==> config.mk <==
export PLATFORM = ihp-sg13g2
export DESIGN_NAME = led_pattern_sequencer_flat
export DESIGN_NICKNAME = d
export VERILOG_FILES = /design/src/rtl/led_pattern_sequencer_if.sv /design/src/rtl/led_pattern_sequencer.sv /design/src/flat_wrapper.sv
export SDC_FILE = /design/constraint.sdc
export NUM_CORES = 1
export LEC_CHECK = 0
export ABC_AREA = 1
export ABC_CLOCK_PERIOD_IN_PS = 5900
export BUFFER_PORTS_ARGS = -buffer_cell sg13g2_buf_4
export CORE_UTILIZATION = 40
export DETAILED_ROUTE_END_ITERATION = 8
export MAX_ROUTING_LAYER = Metal4
export PLACE_DENSITY = 0.6
export SLEW_MARGIN = 10
export SYNTH_ARGS = -nofsm -noshare
export SYNTH_HDL_FRONTEND = slang
export SYNTH_SLANG_ARGS = --single-unit
==> constraint.sdc <==
create_clock -name clk -period 5.9 [get_ports clk]
set_input_delay 0.59 -clock clk [delete_from_list [all_inputs] [get_ports clk]]
set_output_delay 0.59 -clock clk [all_outputs]
set_load 0.01 [all_outputs]
==> src/rtl/led_pattern_sequencer_if.sv <==
// Bundle of the sequencer's button, pattern-source and LED signals.
// The environment drives through master; the sequencer connects as slave.
interface led_pattern_sequencer_if;
    logic       btn;        // raw asynchronous mode button, active high
    logic       auto_en;    // auto-cycle enable, synchronous level
    logic [7:0] pat_gray;   // external gray-counter pattern
    logic [7:0] pat_rng;    // external random pattern
    logic       step_gray;  // advance strobe to the gray source
    logic       step_rng;   // advance strobe to the rng source
    logic [1:0] mode;       // current display mode
    logic       blanking;   // high while LEDs are blanked between modes
    logic [7:0] leds;       // registered LED drive, bit 7 = LED1

    modport master (
        output btn, auto_en, pat_gray, pat_rng,
        input  step_gray, step_rng, mode, blanking, leds
    );

    modport slave (
        input  btn, auto_en, pat_gray, pat_rng,
        output step_gray, step_rng, mode, blanking, leds
    );
endinterface

==> src/rtl/led_pattern_sequencer.sv <==
// LED pattern sequencer: debounced button or auto timer steps through four
// display modes (gray, rng, walking one, bar), with a dark gap between modes.
module led_pattern_sequencer #(
    parameter int LOG2DELAY     = 22,
    parameter int DEBOUNCE_BITS = 16,
    parameter int AUTO_TICKS    = 64,
    parameter int BLANK_TICKS   = 2
) (
    input  logic clk,
    input  logic rst,
    led_pattern_sequencer_if.slave bus
);

    typedef enum logic {
        ST_SHOW  = 1'b0,
        ST_BLANK = 1'b1
    } state_e;

    localparam logic [1:0] MODE_GRAY = 2'd0;
    localparam logic [1:0] MODE_RNG  = 2'd1;
    localparam logic [1:0] MODE_WALK = 2'd2;
    localparam logic [1:0] MODE_BAR  = 2'd3;

    localparam logic [7:0] AUTO_LAST  = 8'(AUTO_TICKS - 1);
    localparam logic [3:0] BLANK_LAST = 4'(BLANK_TICKS - 1);

    logic [LOG2DELAY-1:0]     presc_q;
    logic                     tick;
    logic                     sync1_q, sync2_q;
    logic [DEBOUNCE_BITS-1:0] db_cnt_q;
    logic                     stable_q, stable_dly_q;
    logic                     press;
    logic [7:0]               auto_q;
    logic                     auto_adv;
    logic                     advance;
    logic                     show_tick;
    state_e                   state_q, state_d;
    logic [1:0]               mode_q, mode_d;
    logic [3:0]               blank_q, blank_d;
    logic [7:0]               walk_q, bar_q;
    logic [7:0]               leds_q, leds_d;

    // Free-running prescaler; tick marks the all-ones cycle before the wrap.
    // NOTE: sequential state uses non-blocking assignments so every register
    // samples the pre-edge values of the others, independent of block order.
    always_ff @(posedge clk) begin
        if (rst) presc_q <= '0;
        else     presc_q <= presc_q + 1'b1;
    end

    assign tick      = &presc_q;
    assign show_tick = tick & (state_q == ST_SHOW);

    // Two-flop synchronizer for the asynchronous button.
    always_ff @(posedge clk) begin
        if (rst) begin
            sync1_q <= 1'b0;
            sync2_q <= 1'b0;
        end else begin
            sync1_q <= bus.btn;
            sync2_q <= sync1_q;
        end
    end

    // Debounce: accept a new level only after it has persisted for the full count.
    always_ff @(posedge clk) begin
        if (rst) begin
            db_cnt_q     <= '0;
            stable_q     <= 1'b0;
            stable_dly_q <= 1'b0;
        end else begin
            stable_dly_q <= stable_q;
            if (sync2_q != stable_q) begin
                if (&db_cnt_q) begin
                    stable_q <= sync2_q;
                    db_cnt_q <= '0;
                end else begin
                    db_cnt_q <= db_cnt_q + 1'b1;
                end
            end else begin
                db_cnt_q <= '0;
            end
        end
    end

    assign press    = stable_q & ~stable_dly_q;
    assign auto_adv = show_tick & bus.auto_en & (auto_q == AUTO_LAST);
    // Requests during BLANK are dropped here rather than remembered.
    assign advance  = (state_q == ST_SHOW) & (press | auto_adv);

    // Auto-cycle tick counter, restarted by every accepted advance.
    always_ff @(posedge clk) begin
        if (rst || !bus.auto_en) auto_q <= '0;
        else if (advance)        auto_q <= '0;
        else if (show_tick)      auto_q <= auto_q + 8'd1;
    end

    // FSM state, mode and blank-gap counter registers.
    always_ff @(posedge clk) begin
        if (rst) begin
            state_q <= ST_SHOW;
            mode_q  <= MODE_GRAY;
            blank_q <= '0;
        end else begin
            state_q <= state_d;
            mode_q  <= mode_d;
            blank_q <= blank_d;
        end
    end

    // FSM next state: advance into BLANK, return to SHOW after the gap.
    // NOTE: every signal written here gets a default first, so no path can
    // leave one unassigned and infer a latch.
    always_comb begin
        state_d = state_q;
        mode_d  = mode_q;
        blank_d = blank_q;
        unique case (state_q)
            ST_SHOW: begin
                if (advance) begin
                    state_d = ST_BLANK;
                    mode_d  = mode_q + 2'd1;
                    blank_d = '0;
                end
            end
            ST_BLANK: begin
                if (tick) begin
                    if (blank_q == BLANK_LAST) begin
                        state_d = ST_SHOW;
                        blank_d = '0;
                    end else begin
                        blank_d = blank_q + 4'd1;
                    end
                end
            end
            default: state_d = ST_SHOW;
        endcase
    end

    // Internal walking-one and thermometer patterns, stepped only while shown.
    always_ff @(posedge clk) begin
        if (rst) begin
            walk_q <= 8'h01;
            bar_q  <= 8'h00;
        end else begin
            if (show_tick && mode_q == MODE_WALK)
                walk_q <= {walk_q[6:0], walk_q[7]};
            if (show_tick && mode_q == MODE_BAR)
                bar_q <= (bar_q == 8'hFF) ? 8'h00 : {bar_q[6:0], 1'b1};
        end
    end

    // LED source select; dark during the gap between modes.
    always_comb begin
        leds_d = 8'h00;
        if (state_q == ST_SHOW) begin
            unique case (mode_q)
                MODE_GRAY: leds_d = bus.pat_gray;
                MODE_RNG:  leds_d = bus.pat_rng;
                MODE_WALK: leds_d = walk_q;
                MODE_BAR:  leds_d = bar_q;
                default:   leds_d = 8'h00;
            endcase
        end
    end

    // Registered LED drive.
    always_ff @(posedge clk) begin
        if (rst) leds_q <= 8'h00;
        else     leds_q <= leds_d;
    end

    assign bus.step_gray = show_tick & (mode_q == MODE_GRAY);
    assign bus.step_rng  = show_tick & (mode_q == MODE_RNG);
    assign bus.mode      = mode_q;
    assign bus.blanking  = (state_q == ST_BLANK);
    assign bus.leds      = leds_q;

endmodule
==> src/flat_wrapper.sv <==
// flat-port wrapper written by rule: the top's interface ports become plain ports
module led_pattern_sequencer_flat 
#(
    parameter int LOG2DELAY     = 22,
    parameter int DEBOUNCE_BITS = 16,
    parameter int AUTO_TICKS    = 64,
    parameter int BLANK_TICKS   = 2
)
  (clk, rst, bus_btn, bus_auto_en, bus_pat_gray, bus_pat_rng, bus_step_gray, bus_step_rng, bus_mode, bus_blanking, bus_leds);
  led_pattern_sequencer_if bus_i ();
  input  logic clk;
  input  logic rst;
  input wire logic [$bits(bus_i.btn)-1:0] bus_btn;
  input wire logic [$bits(bus_i.auto_en)-1:0] bus_auto_en;
  input wire logic [$bits(bus_i.pat_gray)-1:0] bus_pat_gray;
  input wire logic [$bits(bus_i.pat_rng)-1:0] bus_pat_rng;
  output wire logic [$bits(bus_i.step_gray)-1:0] bus_step_gray;
  output wire logic [$bits(bus_i.step_rng)-1:0] bus_step_rng;
  output wire logic [$bits(bus_i.mode)-1:0] bus_mode;
  output wire logic [$bits(bus_i.blanking)-1:0] bus_blanking;
  output wire logic [$bits(bus_i.leds)-1:0] bus_leds;
  assign bus_i.btn = bus_btn;
  assign bus_i.auto_en = bus_auto_en;
  assign bus_i.pat_gray = bus_pat_gray;
  assign bus_i.pat_rng = bus_pat_rng;
  assign bus_step_gray = bus_i.step_gray;
  assign bus_step_rng = bus_i.step_rng;
  assign bus_mode = bus_i.mode;
  assign bus_blanking = bus_i.blanking;
  assign bus_leds = bus_i.leds;
  led_pattern_sequencer #(.LOG2DELAY(LOG2DELAY), .DEBOUNCE_BITS(DEBOUNCE_BITS), .AUTO_TICKS(AUTO_TICKS), .BLANK_TICKS(BLANK_TICKS)) u_core (.clk(clk), .rst(rst), .bus(bus_i));
endmodule
After elaboration in Yosys (flattened, before gate mapping). Index checks and enable logic that the tools add are counted.

Input bits: 20. Bits in registers: 81. Output and inout port bits: 13.

Equality and inequality tests: 9. $add $sub $neg: 5. Bitwise logic cells: 11. Muxes and demuxes: 10. Reductions and logical operators: 13.

Operators with widths (count): 8-bit one-hot mux with 4 select lines (1); 22-bit by 1-bit adder with 22-bit output, second input constant (1); 22-bit AND reduction (1); 17-bit AND reduction (1); 16-bit by 1-bit adder with 16-bit output, second input constant (1); 16-bit AND reduction (1); 4-bit 2-to-1 mux (3); 8-bit by 1-bit adder with 8-bit output, second input constant (1); 8-bit by 6-bit == test with 1-bit output, second input constant (1); 8-bit == test, second input constant (1); 8-bit 2-to-1 mux (1); 4-bit one-hot mux with 2 select lines (1); 1-bit bitwise AND (7); 4-bit by 1-bit adder with 4-bit output, second input constant (1); 2-bit == test, second input constant (2); 4-bit by 1-bit == test with 1-bit output, second input constant (1); 2-bit by 1-bit != test with 1-bit output, second input constant (2); 2-bit AND reduction (2); 2-bit OR reduction (2); 1-bit 2-to-1 mux (3); 1-bit inverter (3); 3-bit OR reduction (1); 2-bit by 1-bit adder with 2-bit output, second input constant (1); 2-bit by 1-bit == test with 1-bit output, second input constant (1); 7 further kinds (8).

Longest topological paths before layout. Gate-level depths: netlist of the first run.

Depth after elaboration: 8. Depth in mapped cells: 32. Mapped depth without buffers: 30.

Worst setup path after synthesis of the first run. No wires, ideal clock.

Kind: register to output. Start: register u_core.presc_q[0]. End: output port bus_step_rng. Slack: 3.405 ns. Buffers on the path: 1. Data arrival time: 1.905 ns. Cell stages (with the launch flop): 16. Data required time: 5.310 ns. Path through: dfrbpq_1 nand2_2 nor3_2 nand4_1 nor3_2 nand4_1 nor3_2 nand3_1 nor3_2 nand3_1 nor2_2 nand2_2 nor2_2 buf_8 inv_1 nor2b_1.

Longest elaborated chain between the ends: 3.

RTL lines: from (decl) (line led_pattern_sequencer.sv:27) `logic [LOG2DELAY-1:0] presc_q;`; from (signal assigned) (line led_pattern_sequencer.sv:48) `else presc_q <= presc_q + 1'b1;`; 22-bit AND reduction (line led_pattern_sequencer.sv:51) `assign tick = &presc_q;`; 1-bit bitwise AND (line led_pattern_sequencer.sv:52) `assign show_tick = tick & (state_q == ST_SHOW);`; 1-bit bitwise AND (line led_pattern_sequencer.sv:174) `assign bus.step_rng = show_tick & (mode_q == MODE_RNG);`; to (decl) (line flat_wrapper.sv:18) `output wire logic [$bits(bus_i.step_rng)-1:0] bus_step_rng;`.

Every way passes these cells.

Worst setup path after layout of the first run. Ends and elaborated chain as after synthesis.

==> results of run 1 <==
==> synthesized netlist by cell type (6+ instances only) <==
master / n / area, um^2
xnor2_1: 6 / 87.1
dfrbpq_1: 81 / 3970
inv_1: 59 / 321
nor3_1: 36 / 327
nand3_1: 10 / 90.7
nor2_1: 59 / 428
o21ai_1: 12 / 109
buf_1: 6 / 43.5
a21oi_1: 31 / 281
nand2_1: 52 / 377
a22oi_1: 16 / 174
nand4_1: 9 / 98.0
nor2b_1: 10 / 90.7
==> per-stage QoR <==
step | worst slack (ns) | hold WS, ns | cell area (um^2) | cells
final | 2.70 | 0.270 | 8290 | 566
after CTS | 2.64 | 0.273 | 8290 | 566
after global placement | 3.11 | 0.257 | 7820 | 534
after floorplan | 3.41 | 0.246 | 7340 | 496
after global routing | 2.27 | 0.280 | 8290 | 566
after detailed placement | 2.99 | 0.262 | 7820 | 534
==> cell type report <==
cell class	instances	area, um^2
Inverter	60	328
Clock inverter	15	81.6
Multi-Input combinational cell	264	2360
Clock buffer	17	392
Fill cell	979	8360
Timing Repair Buffer	48	581
Tie cell	81	588
Sequential cell	81	3970
==> registers in the layout (all words and copies together) (netlist names) <==
register and count:
u_core.stable_q 1, u_core.sync2_q 1, u_core.bus.leds 8, u_core.walk_q 8, u_core.stable_dly_q 1, u_core.bar_q 8, u_core.bus.mode 2, u_core.sync1_q 1
u_core.presc_q 22, u_core.db_cnt_q 16, u_core.auto_q 8, u_core.bus.blanking 1, u_core.blank_q 4
==> worst register-to-register path: stages (launching register included) <==
cell and delay [ns]:
dfrbpq_1 0.20, nand2_2 0.08, nor3_2 0.13, nand4_1 0.20
nor3_2 0.16, nand4_1 0.22, nor3_2 0.16, nand3_1 0.17
nor3_2 0.15, nand3_1 0.19, nor2_2 0.12, nand2_2 0.07
nor2_2 0.15, buf_1 0.17, nand2_2 0.13, buf_1 0.17
o21ai_1 0.11, a21oi_1 0.05
==> kinds of logic after synthesis <==
family                 count (synthesis)  share of synthesized area (%)
AND/OR/NAND/NOR                      196                           24.6
flip-flops                            81                           58.7
buffers and inverters                 70                           6.34
AO/OA/AOI/OAI                         59                           8.34
XOR/XNOR                               9                           1.93
other                                  1                          0.107
==> power breakdown <==
| part | total [mW] | switching (mW) | internal (mW) |
|---|---|---|---|
| Combinational | 0.0269 | 0.0151 | 0.0117 |
| Clock | 0.360 | 0.147 | 0.212 |
| Sequential | 0.748 | 0.00132 | 0.746 |
==> metal layers <==
metal,vias to the layer above,routed length (um)
Metal5,-,0
Metal4,0,117
Metal3,31,3930
Metal2,1174,5880
Metal1,1629,-
==> worst max-delay path by stage <==
stage / end / from / cells after the start
final: bus_step_rng / u_core.presc_q[0]$_SDFF_PP0_ / 15
after global routing: bus_step_rng / u_core.presc_q[0]$_SDFF_PP0_ / 15
after CTS: bus_step_rng / u_core.presc_q[0]$_SDFF_PP0_ / 15
after detailed placement: bus_step_rng / u_core.presc_q[0]$_SDFF_PP0_ / 15
after global placement: bus_step_rng / u_core.presc_q[0]$_SDFF_PP0_ / 15
after floorplan: bus_step_rng / u_core.presc_q[0]$_SDFF_PP0_ / 15
==> summary.md, run 1 <==
| Metric | Value |
|---|---|
| Status | `finished with violations` |
| Violated checks | `fanout limit` |
| Seq cells post-synth | `81` |
| Lkg Pwr | `556 nW` |
| H-tree Lvls | `4` |
| Family with the most delay on the worst path | `simple AND/OR/NAND/NOR gates` |
| Worst reg2reg path startpoint | `u_core.presc_q[0]$_SDFF_PP0_` |
| Mapped Avg Cell Area | `16.2 um^2` |
| Core area | `0.0167 mm^2` |
| Row cnt | `34` |
| DRT antenna net count | `0` |
| # hold bufs at CTS | `0` |
| Gr busiest metal | `Metal2` |
| Die H | `165 um` |
| Most frequent cells in the layout | `dfrbpq_1, tiehi, inv_1` |
| Layout Nets | `573` |
| Max-fanout violation count | `1` |
| CTS clk-pin slew, worst paths | `0.03 ns` |
| Worst path slowest cell | `nand4_1` |
| Drt total wl | `9.93 mm` |
| Starting Density | `40.6%` |
| Cell Area, Synth | `0.00676 mm^2` |
| Period utilisation layout | `54.2%` |
| CTS tree | `built` |
| CTS sink count | `81` |
| Die area | `0.0272 mm^2` |
| Post_cts resized | `0` |
| Metal4 usage | `0%` |
| Yosys warning count | `1` |
| Drt pass-1 iters | `4` |
| Final core utilization | `49.8%` |
| Reg2reg path depth | `17` |
| I/O Buffers | `32` |
| Min-delay src | `u_core.db_cnt_q[0]$_SDFF_PP0_` |
| Worst r2r dst | `u_core.walk_q[1]$_SDFFE_PP0P_` |
| Synth Flop Type | `dfrbpq_1` |
| Initial antenna violation count | `0` |
| Root buf cell | `buf_4` |
| CP most frequent cell | `nor3_2` |
| Largest net degree at the start of global routing | `17` |
| Post-DR vias/cell | `5.01` |
| Worst slew pin tran | `0.254 ns` |
| Number of DRC markers in iteration 0 | `124` |
| Netlist cell types | `29` |
| Max frequency | `313 MHz` |
| Post-CTS Setup Inserts | `0` |
| HP Class | `flip-flop to flip-flop` |
| CP max stage delay | `0.22 ns` |
| Slew Limit Fails | `0` |
| Metal2 GRT Util | `14.0%` |
| Crit path required time | `5.31 ns` |
| Vias in the first global route | `2,945` |
| Clock Latency Late Sink | `0.33 ns` |
| Crit path cell chain | `nand2_2 -> nor3_2 -> nand4_1 -> nor3_2 -> nand4_1 -> nor3_2 -> nand3_1 -> nor3_2 -> nand3_1 -> nor2_2 -> nand2_2 -> nor2_2 -> inv_1 -> nor2b_1 -> buf_4` |
| Relative slew slack | `89.9%` |
| Max clock buf depth | `2` |
| Wire per inst | `17.5 um` |
| Worst Skew | `0.00374 ns` |
| Routed vias | `2,834` |
| Hold depth | `1` |
| Count of final hold-check violations | `0` |
| Number of top-level pins | `33` |
| Final number of setup-violating endpoints | `0` |
| Total power | `1.13 mW` |
| Critical-path maximum fanout | `8` |
| Antenna fix cells | `0` |
| Min cycle time layout | `3.20 ns` |
| Hold Path End | `u_core.db_cnt_q[0]$_SDFF_PP0_` |
| Routability congestion estimate | `0.561` |
| DRC | `0` |
| CP bufs+invs | `2` |
| CTS buffer count | `17` |
| Fraction of layout cells with a size suffix above 1 | `11.1%` |
| Seq/Total Area, Yosys | `58.7%` |
| Cells after synthesis | `416` |
| Reg2reg setup slack | `3.17 ns` |
| Worst setup SP type | `flip-flop` |
| GRT overflow | `0` |
| Worst Setup Path Type | `flip-flop to primary output` |
| Total global-route track usage | `7.50%` |
| # Taps | `0` |
| Setup TNS | `0 ns` |
| Worst vdd ir | `2.12 mV` |
| Pwr/cell area | `137 mW/mm^2` |
| Metal3 usage | `8.27%` |
| Die width | `165 um` |
| Post-detail-place hpwl | `7.68 mm` |
| RSZ-0062 raised after global routing | `false` |
| Layout area overhead | `22.7%` |
| First-pass GRT wire length | `16.8 mm` |
| Setup crit end kind | `primary output` |
| Max Cap Viol | `0` |
| Arr. time, crit path | `2.61 ns` |
(Power assumes the default switching activity.)
==> inputs of run 2 (changes only) <==
Settings changed: ABC_CLOCK_PERIOD_IN_PS 5900 to 3400.
Clock period 5.9 ns to 3.4 ns, I/O delays scaled along.
==> run 2 against run 1 <==
  * The flow still finishes with violations (fanout limit)
  * Combinational power is 73% higher
  * Worst hold slack worse by 0.13 ns
  * Non-clock buffer count stayed put
  * Cell count stayed put
  * Largest cell class unchanged
  * Highest routed layer unchanged
==> summary.md, run 2 (same netlist as run 1, synthesis figures left out) <==
| Metric | Value |
|---|---|
| CP max stage delay | `0.21 ns (was 0.22 ns)` |
| Final number of setup-violating endpoints | `0 (unchanged)` |
| Worst slew pin tran | `0.271 ns (was 0.254 ns)` |
| Max Cap Viol | `0 (unchanged)` |
| Lkg Pwr | `555 nW (was 556 nW)` |
| Most frequent cells in the layout | `dfrbpq_1, tiehi, inv_1 (unchanged)` |
| Count of final hold-check violations | `0 (unchanged)` |
| Starting Density | `40.6% (unchanged)` |
| Metal3 WL | `3.88 mm (was 3.93 mm)` |
| Metal4 Routed Length | `102 um (was 117 um)` |
| Reg2reg setup slack | `0.67 ns (was 3.17 ns)` |
| Reg2reg path depth | `17 (unchanged)` |
| Number of DRC markers in iteration 0 | `93 (was 124)` |
| Clock Latency Late Sink | `0.33 ns (about the same)` |
| GRT overflow | `0 (unchanged)` |
| Fraction of layout cells with a size suffix above 1 | `11.1% (unchanged)` |
| Max frequency | `344 MHz` |
| DP Worst Slack | `0.681 ns (was 2.99 ns)` |
| Routed vias | `2,861 (was 2,834)` |
| Crit path cell chain | `nand2_2 -> nor3_2 -> nand4_1 -> nor3_2 -> nand4_1 -> nor3_2 -> nand3_1 -> nor3_2 -> nand3_1 -> nor2_2 -> nand2_2 -> nor2_2 -> inv_1 -> nor2b_1 -> buf_4 (unchanged)` |
| Die area | `0.0272 mm^2 (unchanged)` |
| Worst setup SP type | `flip-flop (unchanged)` |
| Setup ws final | `0.495 ns (was 2.70 ns)` |
| Routability congestion estimate | `0.569 (was 0.561)` |
| Pwr/cell area | `238 mW/mm^2 (was 137 mW/mm^2)` |
| Top reg by flops | `u_core.presc_q (unchanged)` |
| Row cnt | `34 (unchanged)` |
| Post-detail-place hpwl | `7.41 mm (was 7.68 mm)` |
| # hold bufs at CTS | `0 (unchanged)` |
| Worst Skew | `0.00311 ns (was 0.00374 ns)` |
| Slew Limit Fails | `0 (unchanged)` |
| Initial antenna violation count | `0 (unchanged)` |
| Hold Path End | `u_core.sync1_q$_SDFF_PP0_ (was u_core.db_cnt_q[0]$_SDFF_PP0_)` |
| Setup TNS | `0 ns (unchanged)` |
| Drt pass-1 iters | `4 (unchanged)` |
| Root buf cell | `buf_4 (unchanged)` |
| Die width | `165 um (unchanged)` |
| Max-fanout violation count | `1 (unchanged)` |
| Worst r2r dst | `u_core.walk_q[4]$_SDFFE_PP0P_ (was u_core.walk_q[1]$_SDFFE_PP0P_)` |
| RSZ-0062 raised after global routing | `false (unchanged)` |
| Post_cts resized | `0 (unchanged)` |
| Number of top-level pins | `33 (unchanged)` |
| CTS buffer count | `17 (unchanged)` |
| Largest registers | `u_core.presc_q: 22 flops, u_core.db_cnt_q: 16 flops (unchanged)` |
| CTS tree | `built (unchanged)` |
| DRT antenna net count | `0 (unchanged)` |
| H-tree Lvls | `4 (unchanged)` |
| Die H | `165 um (unchanged)` |
| Setup crit end kind | `primary output (unchanged)` |
| Worst path slowest cell | `dfrbpq_1 (was nand4_1)` |
| Violated checks | `fanout limit (unchanged)` |
| CTS sink count | `81 (unchanged)` |
| Crit path required time | `3.06 ns (was 5.31 ns)` |
| Worst Setup Path Type | `flip-flop to primary output (unchanged)` |
| First-pass GRT wire length | `16.7 mm (was 16.8 mm)` |
| Total global-route track usage | `7.44% (was 7.50%)` |
| Period utilisation layout | `85.4%` |
| WL Metal2 | `5.83 mm (was 5.88 mm)` |
| CP most frequent cell | `nor3_2 (unchanged)` |
| Core area | `0.0167 mm^2 (unchanged)` |
| Antenna fix cells | `0 (unchanged)` |
| CTS clk-pin slew, worst paths | `0.04 ns (was 0.03 ns)` |
| Relative slew slack | `89.2% (was 89.9%)` |
| Max clock buf depth | `2 (unchanged)` |
| Critical-path maximum fanout | `6 (was 8)` |
| Worst vdd ir | `3.55 mV (was 2.12 mV)` |
| Layout Nets | `573 (unchanged)` |
| HP Class | `primary input to flip-flop (was flip-flop to flip-flop)` |
| Post-CTS Setup Inserts | `0 (unchanged)` |
| Hold depth | `2 (was 1)` |
| Worst reg2reg path startpoint | `u_core.presc_q[0]$_SDFF_PP0_ (unchanged)` |
| Filler Cell Count | `980 (was 979)` |
| # Taps | `0 (unchanged)` |
| Post-DR vias/cell | `5.05 (was 5.01)` |
| Largest net degree at the start of global routing | `17 (unchanged)` |
| Status | `finished with violations (unchanged)` |
| Drt total wl | `9.81 mm (was 9.93 mm)` |
| Min-delay src | `rst (was u_core.db_cnt_q[0]$_SDFF_PP0_)` |
| Layout area overhead | `22.7% (unchanged)` |
| Min cycle time layout | `2.90 ns` |
| Max FFs per register | `22 (unchanged)` |
| Arr. time, crit path | `2.56 ns (was 2.61 ns)` |
| Wire per inst | `17.3 um (was 17.5 um)` |
| Vias in the first global route | `2,938 (was 2,945)` |
| DRC | `0 (unchanged)` |
| I/O Buffers | `32 (unchanged)` |
-- run 2: cell counts in the layout (fill, tap and decap cells not counted) --
No cell type changed its count.
-- run 2: layout make-up --
cell class              count  area, um^2  share of cell area (%)
clock inverters            15        81.6                   0.984
clock buffers              17         392                    4.73
tie cells                  81         588                    7.09
repair buffers             48         581                    7.00
inverters                  60         328                    3.96
flip-flops and latches     81        3970                    47.8
multi-input cells         264        2360                    28.4
-- run 2: worst max-delay path: cells and delay by family (launching register included) --
kind | cells | cell delay, ns
simple gates | 13 | 1.81
buf+inv | 2 | 0.22
flops | 1 | 0.21
-- run 2: layer usage --
metal	GRT usage, %	part of all wire (%)
Metal2	14.1	59
Metal5	-	0
Metal3	8.06	40
Metal4	0	1.0
-- run 2: how the worst max path moves through the flow --
stage                                               end                    startpoint  depth (start not counted)
after floorplan                            bus_step_rng  u_core.presc_q[0]$_SDFF_PP0_                         15
after global placement    u_core.walk_q[4]$_SDFFE_PP0P_  u_core.presc_q[0]$_SDFF_PP0_                         17
after detailed placement  u_core.walk_q[4]$_SDFFE_PP0P_  u_core.presc_q[0]$_SDFF_PP0_                         17
after CTS                                  bus_step_rng  u_core.presc_q[0]$_SDFF_PP0_                         15
after global routing                      bus_step_gray  u_core.presc_q[0]$_SDFF_PP0_                         15
final                                      bus_step_rng  u_core.presc_q[0]$_SDFF_PP0_                         15
-- run 2: where the power goes --
part | internal (mW) | switching, mW | total (mW)
Clock | 0.368 | 0.261 | 0.630
Sequential | 1.29 | 0.00236 | 1.30
Combinational | 0.0203 | 0.0262 | 0.0465
Total | 1.68 | 0.290 | 1.97
-- run 2: through the flow --
step / power (mW) / std cells / area, um^2 / utilization (%) / hold slack [ns]
after CTS: 1.99 / 566 / 8290 / 49.8 / 0.128
after floorplan: 1.33 / 496 / 7340 / - / 0.246
final: 1.97 / 566 / 8290 / 49.8 / 0.140
after detailed placement: 1.36 / 534 / 7820 / 46.9 / 0.266
after global routing: 2.04 / 566 / 8290 / 49.8 / 0.112
after global placement: 1.36 / 534 / 7820 / 46.9 / 0.260
==> inputs of run 3 (changes only) <==
Settings changed: ABC_CLOCK_PERIOD_IN_PS 3400 to 2500, PLACE_DENSITY 0.6 to 0.62.
Clock period 3.4 ns to 2.5 ns, I/O delays scaled along.
==> run 3 against run 2 <==
  * Power rose by 36%
  * Highest routed layer unchanged
  * The run still ends with fanout limit unresolved
  * Largest cell class unchanged
  * Cell count rose by 8.8%
  * Utilization rose by 2.8 points
  * Worst hold slack worse by 0.078 ns
  * Via count grew 7.0%
  * Sequential power is 35% higher
  * First-iteration DRC count up 28%
  * Setup slack got worse by 0.35 ns
  * Largest power group unchanged
==> summary.md, run 3 (same netlist as run 1, synthesis figures left out) <==
| Metric | Value |
|---|---|
| Status | `finished with violations (unchanged)` |
| Violated checks | `fanout limit (unchanged)` |
| Layout Nets | `623 (was 573)` |
| Arr. time, crit path | `2.10 ns (was 2.56 ns)` |
| Crit path required time | `2.25 ns (was 3.06 ns)` |
| Die width | `165 um (unchanged)` |
| Lkg Pwr | `529 nW (was 555 nW)` |
| Count of final hold-check violations | `0 (unchanged)` |
| Most frequent cells in the layout | `tiehi, dfrbpq_1, inv_1 (was dfrbpq_1, tiehi, inv_1)` |
| Slew Limit Fails | `0 (unchanged)` |
| Die area | `0.0272 mm^2 (unchanged)` |
| Crit path cell chain | `inv_1 -> nor3_2 -> nand4_1 -> buf_2 -> nor3_2 -> nand4_1 -> nor3_2 -> nand3_1 -> nor3_2 -> nand3_1 -> nor2_2 -> nand2_2 -> nor2_2 -> inv_2 -> nor2b_1 -> buf_4 (was nand2_2 -> nor3_2 -> nand4_1 -> nor3_2 -> nand4_1 -> nor3_2 -> nand3_1 -> nor3_2 -> nand3_1 -> nor2_2 -> nand2_2 -> nor2_2 -> inv_1 -> nor2b_1 -> buf_4)` |
| CTS tree | `built (unchanged)` |
| Number of DRC markers in iteration 0 | `119 (was 93)` |
| CP max stage delay | `0.19 ns (was 0.21 ns)` |
| Clock Latency Late Sink | `0.33 ns (about the same)` |
| CP most frequent cell | `nor3_2 (unchanged)` |
| Worst Hold Slack | `0.0617 ns (was 0.140 ns)` |
| Critical-path maximum fanout | `3 (was 6)` |
| Worst setup SP type | `flip-flop (unchanged)` |
| HP Class | `primary input to flip-flop (unchanged)` |
| DRT antenna net count | `0 (unchanged)` |
| Largest registers | `u_core.presc_q: 22 flops, u_core.db_cnt_q: 16 flops (unchanged)` |
| Max frequency | `425 MHz` |
| CTS clk-pin slew, worst paths | `0.03 ns (was 0.04 ns)` |
| Row cnt | `34 (unchanged)` |
| # hold bufs at CTS | `0 (unchanged)` |
| H-tree Lvls | `4 (unchanged)` |
| Worst Skew | `0.00642 ns (was 0.00311 ns)` |
| I/O Buffers | `32 (unchanged)` |
| Wire per inst | `17.7 um (was 17.3 um)` |
| Period utilisation layout | `94.1%` |
| Post-DR vias/cell | `4.97 (was 5.05)` |
| Worst vdd ir | `2.79 mV (was 3.55 mV)` |
| Number of top-level pins | `33 (unchanged)` |
| Initial antenna violation count | `0 (unchanged)` |
| DP Worst Slack | `0.0374 ns (was 0.681 ns)` |
| # Taps | `0 (unchanged)` |
| Largest net degree at the start of global routing | `17 (unchanged)` |
| Drt pass-1 iters | `4 (unchanged)` |
| Final number of setup-violating endpoints | `0 (unchanged)` |
| Max FFs per register | `22 (unchanged)` |
| Hold depth | `2 (unchanged)` |
| First-pass GRT wire length | `18.1 mm (was 16.7 mm)` |
| Die H | `165 um (unchanged)` |
| Starting Density | `40.6% (unchanged)` |
| Most common cell after layout, fill and taps aside | `tiehi` |
| Routed vias | `3,061 (was 2,861)` |
| Worst Setup Path Type | `flip-flop to primary output (unchanged)` |
| CTS sink count | `81 (unchanged)` |
| Setup crit end kind | `primary output (unchanged)` |
| Post-Layout Inst Area | `0.00875 mm^2 (was 0.00829 mm^2)` |
| Reg2reg path depth | `29 (was 17)` |
| RSZ-0062 raised after global routing | `true (was false)` |
| Pwr/cell area | `307 mW/mm^2 (was 238 mW/mm^2)` |
| Worst path slowest cell | `dfrbpq_2 (was dfrbpq_1)` |
| DRC | `0 (unchanged)` |
| Max clock buf depth | `2 (unchanged)` |
| CTS buffer count | `17 (unchanged)` |
| Core area | `0.0167 mm^2 (unchanged)` |
| GRT overflow | `0 (unchanged)` |
| Layout area overhead | `29.5% (was 22.7%)` |
| Relative slew slack | `89.1% (was 89.2%)` |
| Root buf cell | `buf_4 (unchanged)` |
| Top reg by flops | `u_core.presc_q (unchanged)` |
| Worst slew pin tran | `0.274 ns (was 0.271 ns)` |
| Antenna fix cells | `0 (unchanged)` |
| Routability congestion estimate | `0.573 (was 0.569)` |
| Total global-route track usage | `8.10% (was 7.44%)` |
| Post-detail-place hpwl | `7.75 mm (was 7.41 mm)` |
| Drt total wl | `10.9 mm (was 9.81 mm)` |
| Max Cap Viol | `0 (unchanged)` |
| Max-fanout violation count | `1 (unchanged)` |
| Placement Cell Area | `0.00785 mm^2 (was 0.00782 mm^2)` |
| Setup ws final | `0.148 ns (was 0.495 ns)` |
| Min cycle time layout | `2.35 ns` |
| Fraction of layout cells with a size suffix above 1 | `13.6% (was 11.1%)` |
| Vias in the first global route | `3,149 (was 2,938)` |
## run 3: changes by cell type in the layout (fill, tap and decap cells not counted), moves of 2 or more
cell and change:
buf_2 +3, buf_4 +3, inv_2 +3, inv_1 -3, nor2_1 -4, buf_1 +42, nor2_2 +4, dfrbpq_1 -4
dfrbpq_2 +4, buf_8 +2
## run 3: worst max-delay path: cells and delay by family (launching register included)
| family | cells | cell delay, ns |
|---|---|---|
| buf+inv | 4 | 0.31 |
| simple gates | 12 | 1.27 |
| flops | 1 | 0.19 |
## run 3: metal layers
metal / up-vias / global-route usage [%] / wire length [um]
Metal5: - / - / 0
Metal4: 0 / 0.0677 / 226
Metal3: 46 / 8.50 / 4230
Metal2: 1287 / 15.6 / 6440
Metal1: 1728 / - / -
## run 3: area by class of cell
class	instances	area, um^2
Clock buffer	17	392
Clock inverter	15	81.6
Fill cell	977	7900
Inverter	60	334
Multi-Input combinational cell	264	2380
Sequential cell	81	3980
Tie cell	81	588
Timing Repair Buffer	98	1000
## run 3: final timing paths
kind / startpoint / to / slack, ns
max: u_core.presc_q[2]$_SDFF_PP0_ / bus_step_rng / 0.15
min: bus_btn / u_core.sync1_q$_SDFF_PP0_ / 0.06
max reg2reg: u_core.presc_q[2]$_SDFF_PP0_ / u_core.presc_q[11]$_SDFF_PP0_ / 0.18
min reg2reg: u_core.db_cnt_q[0]$_SDFF_PP0_ / u_core.db_cnt_q[0]$_SDFF_PP0_ / 0.26
## run 3: where the power goes
part / total [mW] / switching, mW / internal, mW
Combinational: 0.0662 / 0.0370 / 0.0292
Sequential: 1.76 / 0.00294 / 1.76
Clock: 0.853 / 0.352 / 0.500
Total: 2.68 / 0.392 / 2.29
## run 3: what timing repair did
item / in CTS / in global routing
setup buffers: 38 / 18
endpoints found under the setup margin: 3 / 53
gates resized for setup: 6 / 15
pin swaps: 10 / 15
## run 3: metrics by stage
stage | instances | utilization, % | TNS, ns | total power, mW
final | 616 | 52.6 | 0 | 2.68
after global routing | 616 | 52.6 | -0.342 | 2.77
after CTS | 607 | 51.7 | -0.0383 | 2.71
after detailed placement | 537 | 47.1 | 0 | 1.85
after global placement | 537 | 47.1 | 0 | 1.84
after floorplan | 496 | - | 0 | 1.81
